[src/rtl/mshr_table.sv]
// Miss-status holding register table: tracks outstanding requests, allocates the
// lowest free slot, issues un-issued entries round-robin and supports indexed lookup.
module mshr_table #(
  parameter int unsigned ID_W   = 3,
  parameter int unsigned ADDR_W = 32,
  parameter int unsigned DATA_W = 32,
  parameter int unsigned CPU_W  = 3
) (
  input  logic              clk,
  input  logic              reset,
  input  logic              enable,
  // allocate
  input  logic              add,
  input  logic [ADDR_W-1:0] add_addr,
  input  logic [DATA_W-1:0] add_data,
  input  logic              add_rw,
  input  logic              add_dirty,
  input  logic [CPU_W-1:0]  add_cpu_id,
  output logic              add_ack,
  output logic [ID_W-1:0]   add_id,
  // release
  input  logic              del,
  input  logic [ID_W-1:0]   del_id,
  // issue
  input  logic              read_next,
  output logic              rn_valid,
  output logic [ADDR_W-1:0] rn_addr,
  output logic [DATA_W-1:0] rn_data,
  output logic              rn_rw,
  output logic              rn_dirty,
  output logic [ID_W-1:0]   rn_mshr_id,
  // lookup
  input  logic              get,
  input  logic [ID_W-1:0]   get_id,
  output logic              get_valid,
  output logic              get_rw,
  output logic [DATA_W-1:0] get_data,
  output logic [ADDR_W-1:0] get_addr,
  output logic [CPU_W-1:0]  get_cpu_id,
  // occupancy
  output logic [ID_W:0]     count,
  output logic              full,
  output logic              empty
);

  localparam int Depth = 2 ** ID_W;

  // Per-entry control state
  logic [Depth-1:0] valid_q, valid_d;
  logic [Depth-1:0] issued_q, issued_d;
  logic [ID_W-1:0]  rr_ptr_q, rr_ptr_d;

  // Per-entry payload; only meaningful while the entry is valid, so left unreset
  logic [ADDR_W-1:0] addr_q  [Depth];
  logic [DATA_W-1:0] data_q  [Depth];
  logic              rw_q    [Depth];
  logic              dirty_q [Depth];
  logic [CPU_W-1:0]  cpu_q   [Depth];

  // Registered output state
  logic              rn_valid_q, rn_valid_d;
  logic [ADDR_W-1:0] rn_addr_q, rn_addr_d;
  logic [DATA_W-1:0] rn_data_q, rn_data_d;
  logic              rn_rw_q, rn_rw_d;
  logic              rn_dirty_q, rn_dirty_d;
  logic [ID_W-1:0]   rn_id_q, rn_id_d;

  logic              get_valid_q, get_valid_d;
  logic              get_rw_q, get_rw_d;
  logic [DATA_W-1:0] get_data_q, get_data_d;
  logic [ADDR_W-1:0] get_addr_q, get_addr_d;
  logic [CPU_W-1:0]  get_cpu_q, get_cpu_d;

  logic              free_found;
  logic [Depth-1:0]  del_mask;
  logic [Depth-1:0]  eligible;
  logic              rn_found;
  logic [ID_W-1:0]   rn_sel;
  logic [ID_W-1:0]   scan_idx;
  logic              do_issue;

  // Lowest-index free slot from the pre-edge valid vector
  always_comb begin
    free_found = 1'b0;
    add_id     = '0;
    for (int i = 0; i < Depth; i++) begin
      if (!free_found && !valid_q[i]) begin
        free_found = 1'b1;
        add_id     = ID_W'(i);
      end
    end
  end

  // Occupancy count and flags derived from registered valid bits
  always_comb begin
    count = '0;
    for (int i = 0; i < Depth; i++) begin
      count = count + {{ID_W{1'b0}}, valid_q[i]};
    end
    full  = (count == (ID_W + 1)'(Depth));
    empty = (count == '0);
  end

  assign add_ack = add & enable & ~full;

  // One-hot of the entry being released; used to keep it out of the issue search
  always_comb begin
    del_mask = '0;
    if (del) begin
      del_mask[del_id] = 1'b1;
    end
  end

  assign eligible = valid_q & ~issued_q & ~del_mask;

  // Round-robin search for the next un-issued entry starting at rr_ptr
  always_comb begin
    rn_found = 1'b0;
    rn_sel   = rr_ptr_q;
    scan_idx = '0;
    for (int k = 0; k < Depth; k++) begin
      scan_idx = rr_ptr_q + ID_W'(k);
      if (!rn_found && eligible[scan_idx]) begin
        rn_found = 1'b1;
        rn_sel   = scan_idx;
      end
    end
  end

  assign do_issue = enable & read_next & rn_found;

  // Next-state for entry control bits and the round-robin pointer
  always_comb begin
    valid_d  = valid_q;
    issued_d = issued_q;
    rr_ptr_d = rr_ptr_q;
    if (enable) begin
      // A freed slot is never the allocated slot: add_id points at a slot already invalid
      if (del && valid_q[del_id]) begin
        valid_d[del_id]  = 1'b0;
        issued_d[del_id] = 1'b0;
      end
      if (add_ack) begin
        valid_d[add_id]  = 1'b1;
        issued_d[add_id] = 1'b0;
      end
      if (do_issue) begin
        issued_d[rn_sel] = 1'b1;
        rr_ptr_d         = rn_sel + ID_W'(1);
      end
    end
  end

  // Next-state for the issue and lookup output registers
  always_comb begin
    rn_valid_d  = rn_valid_q;
    rn_addr_d   = rn_addr_q;
    rn_data_d   = rn_data_q;
    rn_rw_d     = rn_rw_q;
    rn_dirty_d  = rn_dirty_q;
    rn_id_d     = rn_id_q;
    get_valid_d = get_valid_q;
    get_rw_d    = get_rw_q;
    get_data_d  = get_data_q;
    get_addr_d  = get_addr_q;
    get_cpu_d   = get_cpu_q;
    if (enable) begin
      rn_valid_d = do_issue;
      if (do_issue) begin
        rn_addr_d  = addr_q[rn_sel];
        rn_data_d  = data_q[rn_sel];
        rn_rw_d    = rw_q[rn_sel];
        rn_dirty_d = dirty_q[rn_sel];
        rn_id_d    = rn_sel;
      end
      get_valid_d = get & valid_q[get_id];
      if (get) begin
        get_rw_d   = rw_q[get_id];
        get_data_d = data_q[get_id];
        get_addr_d = addr_q[get_id];
        get_cpu_d  = cpu_q[get_id];
      end
    end
  end

  // Control state and output registers with asynchronous clear
  always_ff @(posedge clk or negedge reset) begin
    if (!reset) begin
      valid_q     <= '0;
      issued_q    <= '0;
      rr_ptr_q    <= '0;
      rn_valid_q  <= 1'b0;
      rn_addr_q   <= '0;
      rn_data_q   <= '0;
      rn_rw_q     <= 1'b0;
      rn_dirty_q  <= 1'b0;
      rn_id_q     <= '0;
      get_valid_q <= 1'b0;
      get_rw_q    <= 1'b0;
      get_data_q  <= '0;
      get_addr_q  <= '0;
      get_cpu_q   <= '0;
    end else begin
      valid_q     <= valid_d;
      issued_q    <= issued_d;
      rr_ptr_q    <= rr_ptr_d;
      rn_valid_q  <= rn_valid_d;
      rn_addr_q   <= rn_addr_d;
      rn_data_q   <= rn_data_d;
      rn_rw_q     <= rn_rw_d;
      rn_dirty_q  <= rn_dirty_d;
      rn_id_q     <= rn_id_d;
      get_valid_q <= get_valid_d;
      get_rw_q    <= get_rw_d;
      get_data_q  <= get_data_d;
      get_addr_q  <= get_addr_d;
      get_cpu_q   <= get_cpu_d;
    end
  end

  // Payload write on accepted allocation
  always_ff @(posedge clk) begin
    if (add_ack) begin
      addr_q[add_id]  <= add_addr;
      data_q[add_id]  <= add_data;
      rw_q[add_id]    <= add_rw;
      dirty_q[add_id] <= add_dirty;
      cpu_q[add_id]   <= add_cpu_id;
    end
  end

  assign rn_valid   = rn_valid_q;
  assign rn_addr    = rn_addr_q;
  assign rn_data    = rn_data_q;
  assign rn_rw      = rn_rw_q;
  assign rn_dirty   = rn_dirty_q;
  assign rn_mshr_id = rn_id_q;
  assign get_valid  = get_valid_q;
  assign get_rw     = get_rw_q;
  assign get_data   = get_data_q;
  assign get_addr   = get_addr_q;
  assign get_cpu_id = get_cpu_q;

endmodule
[config.mk]
export PLATFORM = ihp-sg13g2
export DESIGN_NAME = mshr_table
export DESIGN_NICKNAME = d
export VERILOG_FILES = /design/src/rtl/mshr_table.sv
export SDC_FILE = /design/constraint.sdc
export NUM_CORES = 1
export LEC_CHECK = 0
export ABC_AREA = 1
export ABC_CLOCK_PERIOD_IN_PS = 5850
export BUFFER_PORTS_ARGS = -buffer_cell sg13g2_buf_2
export CAP_MARGIN = 5
export CORE_MARGIN = 22
export CORE_UTILIZATION = 61
export DETAILED_ROUTE_END_ITERATION = 12
export PLACE_DENSITY = 0.82
export RECOVER_POWER = 25
export SETUP_SLACK_MARGIN = 0.4
export SLEW_MARGIN = 20
export SYNTH_ARGS = -nofsm -noshare
export SYNTH_HDL_FRONTEND = slang
export SYNTH_SLANG_ARGS = --single-unit
[constraint.sdc]
create_clock -name clk -period 5.85 [get_ports clk]
set_input_delay 0.585 -clock clk [delete_from_list [all_inputs] [get_ports clk]]
set_output_delay 0.585 -clock clk [all_outputs]
set_load 0.02 [all_outputs]
Word level (Yosys, flattened, before mapping)
Memories as Yosys holds them, arrays and structs flattened. A register that Yosys moved wholly into a read port is not among the register bits.
Cells that the tools add are included.

cells by class
  bitwise gates (word level) = 17
  muxes and demuxes = 66
  divide/modulo/power cells = 0
  eq/ne operators = 1
  reductions and logical operators = 49
  $add $sub $neg = 15
  $mul = 0
  $lt $le $gt $ge = 15
  shifts and indexed selects = 0

operators with widths
  operator             count
  $mux 8               9
  $lt 3x4->1 const B   12
  $and 8x8->8          5
  $mux 3               12
  $not 8->8            4
  $mux 1               31
  $bmux 1 s3           10
  $logic_not 1->1      28
  $logic_and 1x1->1    18
  $add 4x1->4          4
  $or 8x8->8           2
  $add 3x3->3 const B  4
  $demux 1 s3          3
  $ge 3x1->1 const B   3
  $add 3x1->3 const B  2
  $add 3x2->3 const B  2
  $and 1x1->1          5
  $add 3x1->4          1
  $eq 4x4->1 const B   1
  $logic_not 4->1      1
  $reduce_and 2->1     2
  $add 2x1->3          1
  $add 1x1->2          1
  $mux 2               1
  $not 1->1            1

word-level totals
  register bits after elaboration = 24
  memory bits (read-only) = 0
  latch bits = 0
  logic and storage cells = 174
  input port bits = 82
  memories = 5
  output and inout port bits = 149
  RAM bits = 552

memory list
  name     words  bits a word  read ports  clocked after memory_dff  write ports  line  source
  addr_q   8      32           2           2                         1            54    logic [ADDR_W-1:0] addr_q [Depth];
  data_q   8      32           2           2                         1            55    logic [DATA_W-1:0] data_q [Depth];
  cpu_q    8      3            1           1                         1            58    logic [CPU_W-1:0] cpu_q [Depth];
  dirty_q  8      1            1           1                         1            57    logic dirty_q [Depth];
  rw_q     8      1            2           2                         1            56    logic rw_q [Depth];

Logic depth before layout (Yosys ltp)
Gate-level depths: netlist (run 1).

  depth in word-level cells = 37
  gate-level depth with buffers = 28

Worst setup path before layout (run 1)
OpenSTA, ideal clock, no wires.

  path kind = input to register
  from = in del_id[0]
  to = reg rn_addr_q[20], in the netlist rn_addr[20] (read register of addr_q)
  slack = 3325 ps
  cell stages on the path = 24
  data arrival time = 2408 ps
  required time = 5733 ps
  library setup time = 117 ps
  cell sequence = buf_8 > nor2_2 > nand2_2 > nand3_1 > nand3_1 > nand2_2 > nand2_2 > nand2_2 > nand3_1 > nor3_2 > nand3_1 > buf_4 > nand3_1 > buf_8 > nand2_2 > buf_8 > nor2_2 > buf_8 > buf_16 > buf_16 > nand2_1 > nand3_1 > nand2_1 > nand2_1

between the ends
  cells in the longest elaborated chain, start to end = 33
  elaborated cells on any way between the ends = 55

ends and longest elaborated chain
  item                                                            line  source
  start: declaration                                              23    input logic [ID_W-1:0] del_id,
  $lt 3x4->1 (implied by the code) or $ge 3x1->1 (tied branches)  110   del_mask[del_id] = 1'b1;
  $logic_and 1x1->1 (implied by the code)                         110
  $mux 1 (implied by the code)                                    110
  $demux 1 s3 *                                                   110
  $mux 8 *                                                        109   if (del) begin
  $not 8->8 *                                                     114   assign eligible = valid_q & ~issued_q & ~del_mask;
  $and 8x8->8 *                                                   114
  $bmux 1 s3                                                      123   if (!rn_found && eligible[scan_idx]) begin
  [17 not listed]                                                 n/a
  $logic_not 1->1                                                 123
  $logic_and 1x1->1                                               123
  $mux 1                                                          123
  $logic_not 1->1                                                 123
  $logic_and 1x1->1                                               123
  $mux 1                                                          123
  $and 1x1->1                                                     130   assign do_issue = enable & read_next & rn_found;
  $reduce_and 2->1 (no line)                                      n/a
  end: declaration                                                62    logic [ADDR_W-1:0] rn_addr_q, rn_addr_d;

Mark *: on every way between the ends. The rest lies on a longest branch, timed or not. The select of a mux whose other input is x is not followed.
A chain may end at the register's enable or synchronous reset.

Worst setup path after layout (run 1)
  from = reg rr_ptr_q[1]
  to = reg rn_addr_q[3], in the netlist rn_addr[3] (read register of addr_q)

between the ends
  cells in the longest elaborated chain, start to end = 26
  elaborated cells on any way between the ends = 54

ends and longest elaborated chain
  item                                                  line  source
  start: declaration                                    51    logic [ID_W-1:0] rr_ptr_q, rr_ptr_d;
  start signal: assignment                              206   rr_ptr_q <= rr_ptr_d;
  branches (longest 26 deep; another with $add 3x1->3)  n/a

Several ways; the timed one is not identified. The select of a mux whose other input is x is not followed.

==> run_results.csv, run 1 <==
group,metric,value,unit
hold_path,hp-class,"register to register",
layout,nets,6191,
setup_path,critPathBufInv,5,
global_routing,antenna_found_initial,0,
global_routing,overflow,0,
logic_synthesis,avgSynthCellArea,13.89,um2
logic_synthesis,synth_area,0.07126,mm2
routing,firstDrtPassIters,5,
layout,fillers,5685,
floorplan,die_area,0.1488,mm2
logic_synthesis,yosysSeqAreaShare,48.81,%
clock_tree,cts_made_buffers,106,
floorplan,die_w,385.8,um
floorplan,row_count,90,
sta,finalMaxSlewViolations,0,
clock_tree,cts_sinks,710,
global_routing,grt_pass1_vias,36330,
sta,min_period,3.741,ns
hold_path,min_path_cells,2,
routing,vias,38200,
routing,drc,0,
outcome,violations,"max-fanout violations",
clock_tree,cts.reportedPaths.clkPinSlew,0.03,ns
setup_path,worstPathCellList,"buf_1 > nor2_1 > nor2b_1 > nand3_1 > nand2_1 > nor2_1 > nor2_1 > nand2_2 > nor3_2 > nand3_1 > nor2b_1 > nand2_1 > nand2_2 > buf_1 > nor2_2 > buf_1 > buf_1 > buf_1 > nand2_2 > nand2_1 > nor2_1 > nor2b_2 > nand2_1 > nand2_1",
global_routing,grt_pass1_wl,263100,um
floorplan,io_pins,231,
placement,hpwl,133800,um
clock_tree,clk_path_buf_depth,3,
sta,setup_viol,0,
global_routing,grt_max_degree,17,
sta,finalHoldViolCount,0,
routing,drt_iter0_drc,2723,
logic_synthesis,syn_inst,5130,
clock_tree,cts_max_level,4,
floorplan,start_util,61.38,%
logic_synthesis,yosysWarningCount,1,
global_routing,grt_usage,14.87,%
sta,finalCritPeriodShare,63.95,%
clock_tree,postCtsResizedCells,0,
sta,fin_skew,0.009937,ns
clock_tree,postCtsSetupRepairBufs,0,
layout,diodes,0,
logic_synthesis,ys_seq_elements,710,
routing,wl_per_cell,28.55,um
run,maxCapViolCount,0,
clock_tree,ctsHoldBuffers,0,
floorplan,die_h,385.8,um
setup_path,critical_path_depth,24,
layout,final_cell_mix,"1019 x nand2_1, 806 x o21ai_1, 710 x dfrbpq_1",
floorplan,core,0.1161,mm2
layout,design_area,0.08170,mm2
routing,vias_per_cell,6.247,
layout,final_common_cell,"nand2_1",
layout,layout-drive-gt1-share,4.890,%
sta,fmax,267.3,MHz
setup_path,worstPathRequired,6.08,ns
sta,setup_tns,0,ns
setup_path,slowest_stage,"nor2b_1",
placement,port_buffers,230,
placement,gp_congestion,0.5261,
sta,worst_slew_pin_slew,1.032,ns
setup_path,cp_top_family,"simple AND/OR/NAND/NOR gates",
clock_tree,clock_latency,0.35,ns
sta,rsz0062_at_grt,"no",
routing,postRouteWirelength,174600,um
layout,area_growth,14.64,%
logic_synthesis,synth_cell_types,32,
clock_tree,cts_tree,"built",
setup_path,cp-end-kind,"register",
setup_path,arrival,3.97,ns
setup_path,crit_path_max_incr_delay,0.27,ns
setup_path,crit_fanout,8,
routing,antenna_left,0,
placement,postPlaceCellArea,0.07682,mm2
clock_tree,clockRootBuffer,"buf_16",
outcome,status,"finished, violations left",
setup_path,crit_type,"register to register",
sta,maxSlewHeadroom,58.86,%
setup_path,reg2regPathDepth,24,
sta,drv_fanout,1,
setup_path,cp-start-kind,"register",
floorplan,well_tap_count,0,
state kept, by name, indices dropped and copies added (netlist names), 3 cells and up:
signal      count
issued_q        8
get_addr       32
get_cpu_id      3
get_data       32
addr_q        256
rr_ptr_q        3
rn_data        32
rn_mshr_id      3
valid_q         8
data_q        256
cpu_q          24
dirty_q         8
rw_q            8
rn_addr        32
metrics by stage:
step	util, %	std cells	setup slack [ns]	hold slack [ns]
after floorplan	-	5681	3.325	0.2657
after global placement	66.16	6001	2.100	0.2780
after detailed placement	66.16	6001	2.037	0.2814
after CTS	70.58	6115	2.235	0.2891
after global routing	70.36	6115	1.865	0.2974
final	70.36	6115	2.109	0.2857
final timing paths:
path	start	endpoint	slack, ns
worst min-delay path	data_q[1][26]	data_q[1][26]	0.29
worst min register to register	data_q[1][26]	data_q[1][26]	0.29
worst max register to register	rr_ptr_q[1]	rn_addr[3]	2.11
worst max-delay path	rr_ptr_q[1]	rn_addr[3]	2.11
min in group asynchronous	reset	get_data[21]	0.76
max in group asynchronous	reset	rn_addr[22]	3.79
cell families (layout without fill, tap and decap cells):
family                 after synthesis  in the layout  synth area share, %
buffers and inverters             1020           1454                10.67
AND/OR/NAND/NOR                   2040           2040                23.10
other                                1            552              0.01018
XOR/XNOR                            11             11               0.2241
AO/OA/AOI/OAI                     1348           1348                17.19
flip-flops                         710            710                48.81
synth_stat cells:
master | n | area, um2
nand2_1 | 1019 | 7395
o21ai_1 | 806 | 7312
dfrbpq_1 | 710 | 34780
nand3_1 | 584 | 5298
inv_1 | 547 | 2977
a21oi_1 | 533 | 4835
buf_1 | 251 | 1822
nor2_1 | 251 | 1822
buf_2 | 142 | 1288
nand2_2 | 51 | 555.2
nor2b_1 | 46 | 417.3
buf_4 | 44 | 638.7
buf_8 | 28 | 660.4
nor2b_2 | 28 | 355.6
nand2b_1 | 25 | 226.8
nor2_2 | 10 | 108.9
xnor2_1 | 10 | 145.2
nor3_1 | 9 | 81.65
a22oi_1 | 7 | 75.94
nor4_1 | 6 | 65.32
buf_16 | 4 | 181.4
and2_1 | 3 | 27.22
a21o_1 | 2 | 25.40
and3_1 | 2 | 25.40
inv_2 | 2 | 14.52
inv_4 | 2 | 21.77
nand3b_1 | 2 | 25.40
or4_1 | 2 | 29.03
nand4_1 | 1 | 10.89
nor3_2 | 1 | 16.33
tiehi | 1 | 7.258
xor2_1 | 1 | 14.52
per-layer routing:
| metal | GRT usage (%) | up-vias | routed length (um) |
|---|---|---|---|
| Metal3 | 24.75 | 1998 | 80140 |
| Metal2 | 35.01 | 17530 | 81090 |
| Metal1 | - | 18630 | - |
| Metal4 | 0.6713 | 49 | 12720 |
| Metal5 | 0.08671 | - | 661 |
final cells by class:
cell class	count	area, um2	share of cell area (%)
clock inverter	1	7.258	0.008884
sequential	710	34780	42.58
clock buffer	113	5126	6.274
tie	552	4006	4.904
timing repair buffer	789	5891	7.211
multi-input combinational	3399	28870	35.34
inverter	551	3014	3.689
worst reg2reg max path, delay by kind of cell (launching register included):
kind          cells  stage delay, ns
flops             1            0.23
simple gates     19            2.26
buf+inv           5            1.13
Power of run 1 is not shown: default switching activity piles up to over one toggle a cycle in this logic, so the estimate is an artifact.
==> run 2, diff against run 1 <==
--- a/config.mk
+++ b/config.mk
@@ -6,7 +6,7 @@
 export NUM_CORES = 1
 export LEC_CHECK = 0
 export ABC_AREA = 1
-export ABC_CLOCK_PERIOD_IN_PS = 5850
+export ABC_CLOCK_PERIOD_IN_PS = 3500
 export BUFFER_PORTS_ARGS = -buffer_cell sg13g2_buf_2
 export CAP_MARGIN = 5
 export CORE_MARGIN = 22
==> constraint.sdc (replaced) <==
create_clock -name clk -period 3.5 [get_ports clk]
set_input_delay 0.35 -clock clk [delete_from_list [all_inputs] [get_ports clk]]
set_output_delay 0.35 -clock clk [all_outputs]
set_load 0.02 [all_outputs]
==> run 2 against run 1 <==
Effect of this change:
- final area increased by 1.0%
- clock skew increased by 0.0025 ns
- maximum frequency increased by 25%
- first-iteration DRC count increased by 0.99%
- highest routed layer unchanged
- the flow still finishes with violations (max-fanout violations)
- die area unchanged
- largest cell class unchanged
- via count about the same
- non-clock buffer count increased by 60
==> run_results.csv, run 2 (synthesis gave the netlist of run 1 again) <==
group,metric,value,unit
outcome,status,"finished, violations left",
outcome,violations,"max-fanout violations",
setup_path,arrival,3.23,ns
layout,nets,6251,
global_routing,antenna_found_initial,0,
floorplan,die_h,385.8,um
floorplan,die_w,385.8,um
layout,diodes,0,
hold_path,hp-class,"primary input to register",
clock_tree,clockRootBuffer,"buf_16",
sta,worst_slew_pin_slew,0.6703,ns
sta,fmax,334.4,MHz
setup_path,crit_fanout,8,
setup_path,slowest_stage,"dfrbpq_1",
routing,antenna_left,0,
sta,finalCritPeriodShare,85.45,%
setup_path,path_common_cell,"nand3_1",
layout,final_common_cell,"nand2_1",
setup_path,crit_path_max_incr_delay,0.27,ns
clock_tree,clk_path_buf_depth,3,
sta,maxSlewHeadroom,73.27,%
routing,vias_per_cell,6.191,
layout,reg_top3,"addr_q (256), data_q (256)",
placement,gp_congestion,0.5365,
clock_tree,clock_latency,0.35,ns
clock_tree,cts_sinks,710,
setup_path,cp-end-kind,"register",
routing,postRouteWirelength,175600,um
floorplan,core,0.1161,mm2
floorplan,io_pins,231,
global_routing,grt_pass1_vias,36260,
sta,setup_tns,0,ns
routing,drc,0,
floorplan,well_tap_count,0,
global_routing,grt_usage,14.95,%
clock_tree,cts_tree,"built",
routing,firstDrtPassIters,5,
sta,finalMaxSlewViolations,0,
clock_tree,cts_made_buffers,106,
routing,wl_metal2,80830,um
sta,drv_fanout,1,
sta,min_period,2.991,ns
sta,fin_skew,0.01244,ns
run,maxCapViolCount,0,
routing,routed.top_layer,"Metal5",
layout,fillers,5623,
placement,port_buffers,230,
clock_tree,ctsHoldBuffers,0,
routing,metal3_length,81720,um
setup_path,crit_type,"register to register",
sta,rsz0062_at_grt,"no",
setup_path,worstPathRequired,3.74,ns
routing,wl_metal4,12670,um
layout,area_growth,15.79,%
clock_tree,cts.reportedPaths.clkPinSlew,0.03,ns
sta,setup_viol,0,
layout,final_cell_mix,"1016 x nand2_1, 806 x o21ai_1, 710 x dfrbpq_1",
sta,finalHoldViolCount,0,
clock_tree,cts_max_level,4,
global_routing,grt_pass1_wl,262900,um
routing,drt_iter0_drc,2750,
floorplan,die_area,0.1488,mm2
layout,layout-drive-gt1-share,6.186,%
routing,vias,38230,
placement,hpwl,135000,um
floorplan,start_util,61.38,%
setup_path,cp-start-kind,"register",
floorplan,row_count,90,
routing,wl_per_cell,28.44,um
global_routing,grt_max_degree,17,
global_routing,overflow,0,
run 2: what timing repair did:
action | CTS | global route
gates cloned | 0 | 0
resized for setup | 1 | 15
setup buffers | 0 | 10
endpoints found under the setup margin | 1 | 135
pin swaps | 0 | 6
run 2: metrics by stage:
step | setup WS [ns] | area (um2) | utilization, % | cells | hold slack, ns
2_1_floorplan | 1.210 | 75260 | - | 5681 | 0.2657
3_3_place_gp | 0.4219 | 77440 | 66.70 | 6051 | 0.2778
3_5_place_dp | 0.2788 | 77440 | 66.70 | 6051 | 0.2822
4_1_cts | 0.4375 | 82580 | 71.12 | 6165 | 0.08316
5_1_grt | 0.3792 | 82520 | 71.07 | 6175 | 0.07887
6_report | 0.5093 | 82520 | 71.07 | 6175 | 0.1911
run 2: area by class of cell:
cell class              count  area, um2  share of cell area [%]
inverters                 551       3014                   3.652
clock inverters             1      7.258                0.008795
repair buffers            849       6690                   8.107
clock buffers             113       5126                   6.212
tie cells                 552       4006                   4.855
flip-flops and latches    710      34780                   42.15
multi-input cells        3399      28890                   35.01
run 2: critical path, delay by kind of cell (launching register included):
| kind | cells | cell delay [ns] |
|---|---|---|
| buffers and inverters | 9 | 1.20 |
| flip-flops | 1 | 0.27 |
| AND/OR/NAND/NOR | 16 | 1.41 |
run 2: final timing paths:
check,slack [ns],cells after the start,start,end
max,0.51,25,rr_ptr_q[0],rn_addr[11]
min,0.19,3,add_cpu_id[2],cpu_q[6][2]
max reg2reg,0.51,25,rr_ptr_q[0],rn_addr[11]
min reg2reg,0.29,2,rn_data[9],rn_data[9]
max in group asynchronous,1.84,5,reset,get_addr[19]
min in group asynchronous,0.58,1,reset,rn_data[21]
run 2: per-layer routing:
metal	vias up	global-route usage (%)
Metal1	18740	-
Metal2	17510	35.09
Metal3	1930	25.15
Metal5	-	0
Metal4	51	0.5269
Power of run 2 is left out for the same reason.
==> run 3, diff against run 2 <==
--- a/config.mk
+++ b/config.mk
@@ -13,7 +13,6 @@
 export CORE_UTILIZATION = 61
 export DETAILED_ROUTE_END_ITERATION = 12
 export PLACE_DENSITY = 0.82
-export RECOVER_POWER = 25
 export SETUP_SLACK_MARGIN = 0.4
 export SLEW_MARGIN = 20
 export SYNTH_ARGS = -nofsm -noshare
==> run 3 against run 2 <==
Effect of this change:
- the run still ends with max-fanout violations unresolved
- sequential share of layout area shrank 0.13 points
- global-route usage is the same
- via count shrank 0.15%
- setup slack lost 0.00055 ns
- first-iteration DRC count grew 2.4%
- critical endpoint is now rn_data[12]
- flip-flop and latch count is the same
==> run_results.csv, run 3 (synthesis gave the netlist of run 1 again) <==
group,metric,value,unit
outcome,violations,"max-fanout violations",
placement,gp_congestion,0.5365,
setup_path,cp-end-kind,"register",
setup_path,critPathBufInv,7,
sta,drv_fanout,1,
clock_tree,clockRootBuffer,"buf_16",
hold_path,hp-class,"primary input to register",
floorplan,die_w,385.8,um
layout,design_area,0.08276,mm2
setup_path,r2r_slack,0.51,ns
floorplan,start_util,61.38,%
routing,drc,0,
setup_path,worstPathRequired,3.73,ns
sta,maxSlewHeadroom,71.70,%
setup_path,reg2regPathDepth,23,
outcome,status,"finished, violations left",
sta,fmax,334.3,MHz
setup_path,crit_type,"register to register",
setup_path,crit_fanout,8,
routing,vias_per_cell,6.182,
sta,setup_viol,0,
layout,final_cell_mix,"1016 x nand2_1, 806 x o21ai_1, 710 x dfrbpq_1",
routing,firstDrtPassIters,5,
sta,finalMaxSlewViolations,0,
clock_tree,cts_tree,"built",
sta,finalCritPeriodShare,85.47,%
layout,layout-drive-gt1-share,8.389,%
layout,area_growth,16.14,%
global_routing,grt_usage,14.95,%
global_routing,grt_max_degree,17,
setup_path,cp-start-kind,"register",
setup_path,crit_start,"rr_ptr_q[0]",
setup_path,r2r-end,"rn_data[12]",
layout,final_common_cell,"nand2_1",
setup_path,arrival,3.22,ns
setup_path,r2r_start,"rr_ptr_q[0]",
global_routing,antenna_found_initial,0,
setup_path,worstPathCellList,"inv_1 > buf_2 > nand3_1 > nand3_1 > nand2_2 > nand2_2 > nand2_2 > nand3_1 > nor3_2 > buf_1 > nand3_1 > buf_4 > nor2b_1 > a21oi_1 > buf_8 > buf_1 > buf_1 > nand3_1 > nand2_1 > nor2_1 > nor2b_2 > nand2_1 > nand2_1",
floorplan,well_tap_count,0,
floorplan,io_pins,231,
clock_tree,cts_sinks,710,
setup_path,slowest_stage,"dfrbpq_1",
global_routing,overflow,0,
clock_tree,cts_max_level,4,
routing,postRouteWirelength,175800,um
floorplan,core,0.1161,mm2
layout,diodes,0,
floorplan,row_count,90,
global_routing,grt_pass1_wl,262900,um
setup_path,cp_top_family,"simple AND/OR/NAND/NOR gates",
placement,hpwl,135000,um
clock_tree,cts_made_buffers,106,
hold_path,hold_path_end,"dirty_q[4]",
sta,setup_tns,0,ns
clock_tree,clk_path_buf_depth,3,
placement,postPlaceCellArea,0.07744,mm2
placement,port_buffers,230,
sta,finalHoldViolCount,0,
sta,fin_skew,0.01179,ns
routing,wl_per_cell,28.46,um
hold_path,min_path_cells,3,
routing,vias,38170,
sta,worst_slew_pin_slew,0.7097,ns
setup_path,crit_path_max_incr_delay,0.27,ns
clock_tree,clock_latency,0.35,ns
setup_path,path_common_cell,"nand3_1",
sta,rsz0062_at_grt,"no",
hold_path,hold_path.startpoint,"add_dirty",
sta,min_period,2.991,ns
layout,fillers,5566,
routing,drt_iter0_drc,2816,
floorplan,die_area,0.1488,mm2
floorplan,die_h,385.8,um
routing,antenna_left,0,
global_routing,grt_pass1_vias,36260,
run,maxCapViolCount,0,
layout,nets,6251,
clock_tree,cts.reportedPaths.clkPinSlew,0.03,ns
layout,reg_top3,"addr_q (256), data_q (256)",
clock_tree,ctsHoldBuffers,0,
-- run 3: changes by cell type in the layout (fill, tap and decap cells not counted) --
cell / previous run / this run
buf_1: 680 / 544
buf_2: 145 / 281
-- run 3: how the worst max path moves through the flow --
stage | to | cells past startpoint
2_1_floorplan | rn_addr[20] | 24
3_3_place_gp | rn_data[9] | 22
3_5_place_dp | rn_data[9] | 22
4_1_cts | rn_data[9] | 21
5_1_grt | rn_addr[22] | 24
6_report | rn_data[12] | 23
-- run 3: through the flow --
| stage | util [%] | instances | setup slack [ns] | hold slack, ns |
|---|---|---|---|---|
| floorplan | - | 5681 | 1.210 | 0.2657 |
| global placement | 66.70 | 6051 | 0.4219 | 0.2778 |
| detailed placement | 66.70 | 6051 | 0.2788 | 0.2822 |
| CTS | 71.12 | 6165 | 0.4375 | 0.08316 |
| global route | 71.28 | 6175 | 0.3792 | 0.07887 |
| finish | 71.28 | 6175 | 0.5087 | 0.1891 |
-- run 3: worst register-to-register path, stage by stage, from the launching register on --
cell and delay, ns:
dfrbpq_1 0.27, inv_1 0.14, buf_2 0.16, nand3_1 0.09
nand3_1 0.14, nand2_2 0.09, nand2_2 0.06, nand2_2 0.06
nand3_1 0.15, nor3_2 0.17, buf_1 0.12, nand3_1 0.09
buf_4 0.11, nor2b_1 0.08, a21oi_1 0.12, buf_8 0.13
buf_1 0.22, buf_1 0.26, nand3_1 0.12, nand2_1 0.05
nor2_1 0.05, nor2b_2 0.05, nand2_1 0.08, nand2_1 0.05
-- run 3: routing by layer --
layer   up-vias  wire (um)  global-route usage (%)
Metal2    17510      81540                   35.09
Metal5        -        224                       0
Metal3     1880      81700                   25.15
Metal4       35      12310                  0.5269
Metal1    18750          -                       -
-- run 3: what timing repair did --
item	CTS	global route
gates cloned	0	0
hold endpoints to repair	0	0
setup buffers	0	10
gates resized for setup	1	15
setup endpoints to repair	1	135
pin swaps	0	6
-- run 3: cell type report --
class | instances | area [um2] | share of cell area (%)
inverters | 551 | 3014 | 3.641
clock buffers | 113 | 5126 | 6.193
repair buffers | 849 | 6936 | 8.381
tie cells | 552 | 4006 | 4.841
flip-flops and latches | 710 | 34780 | 42.03
clock inverters | 1 | 7.258 | 0.008769
multi-input cells | 3399 | 28890 | 34.91
Power of run 3 is left out for the same reason.
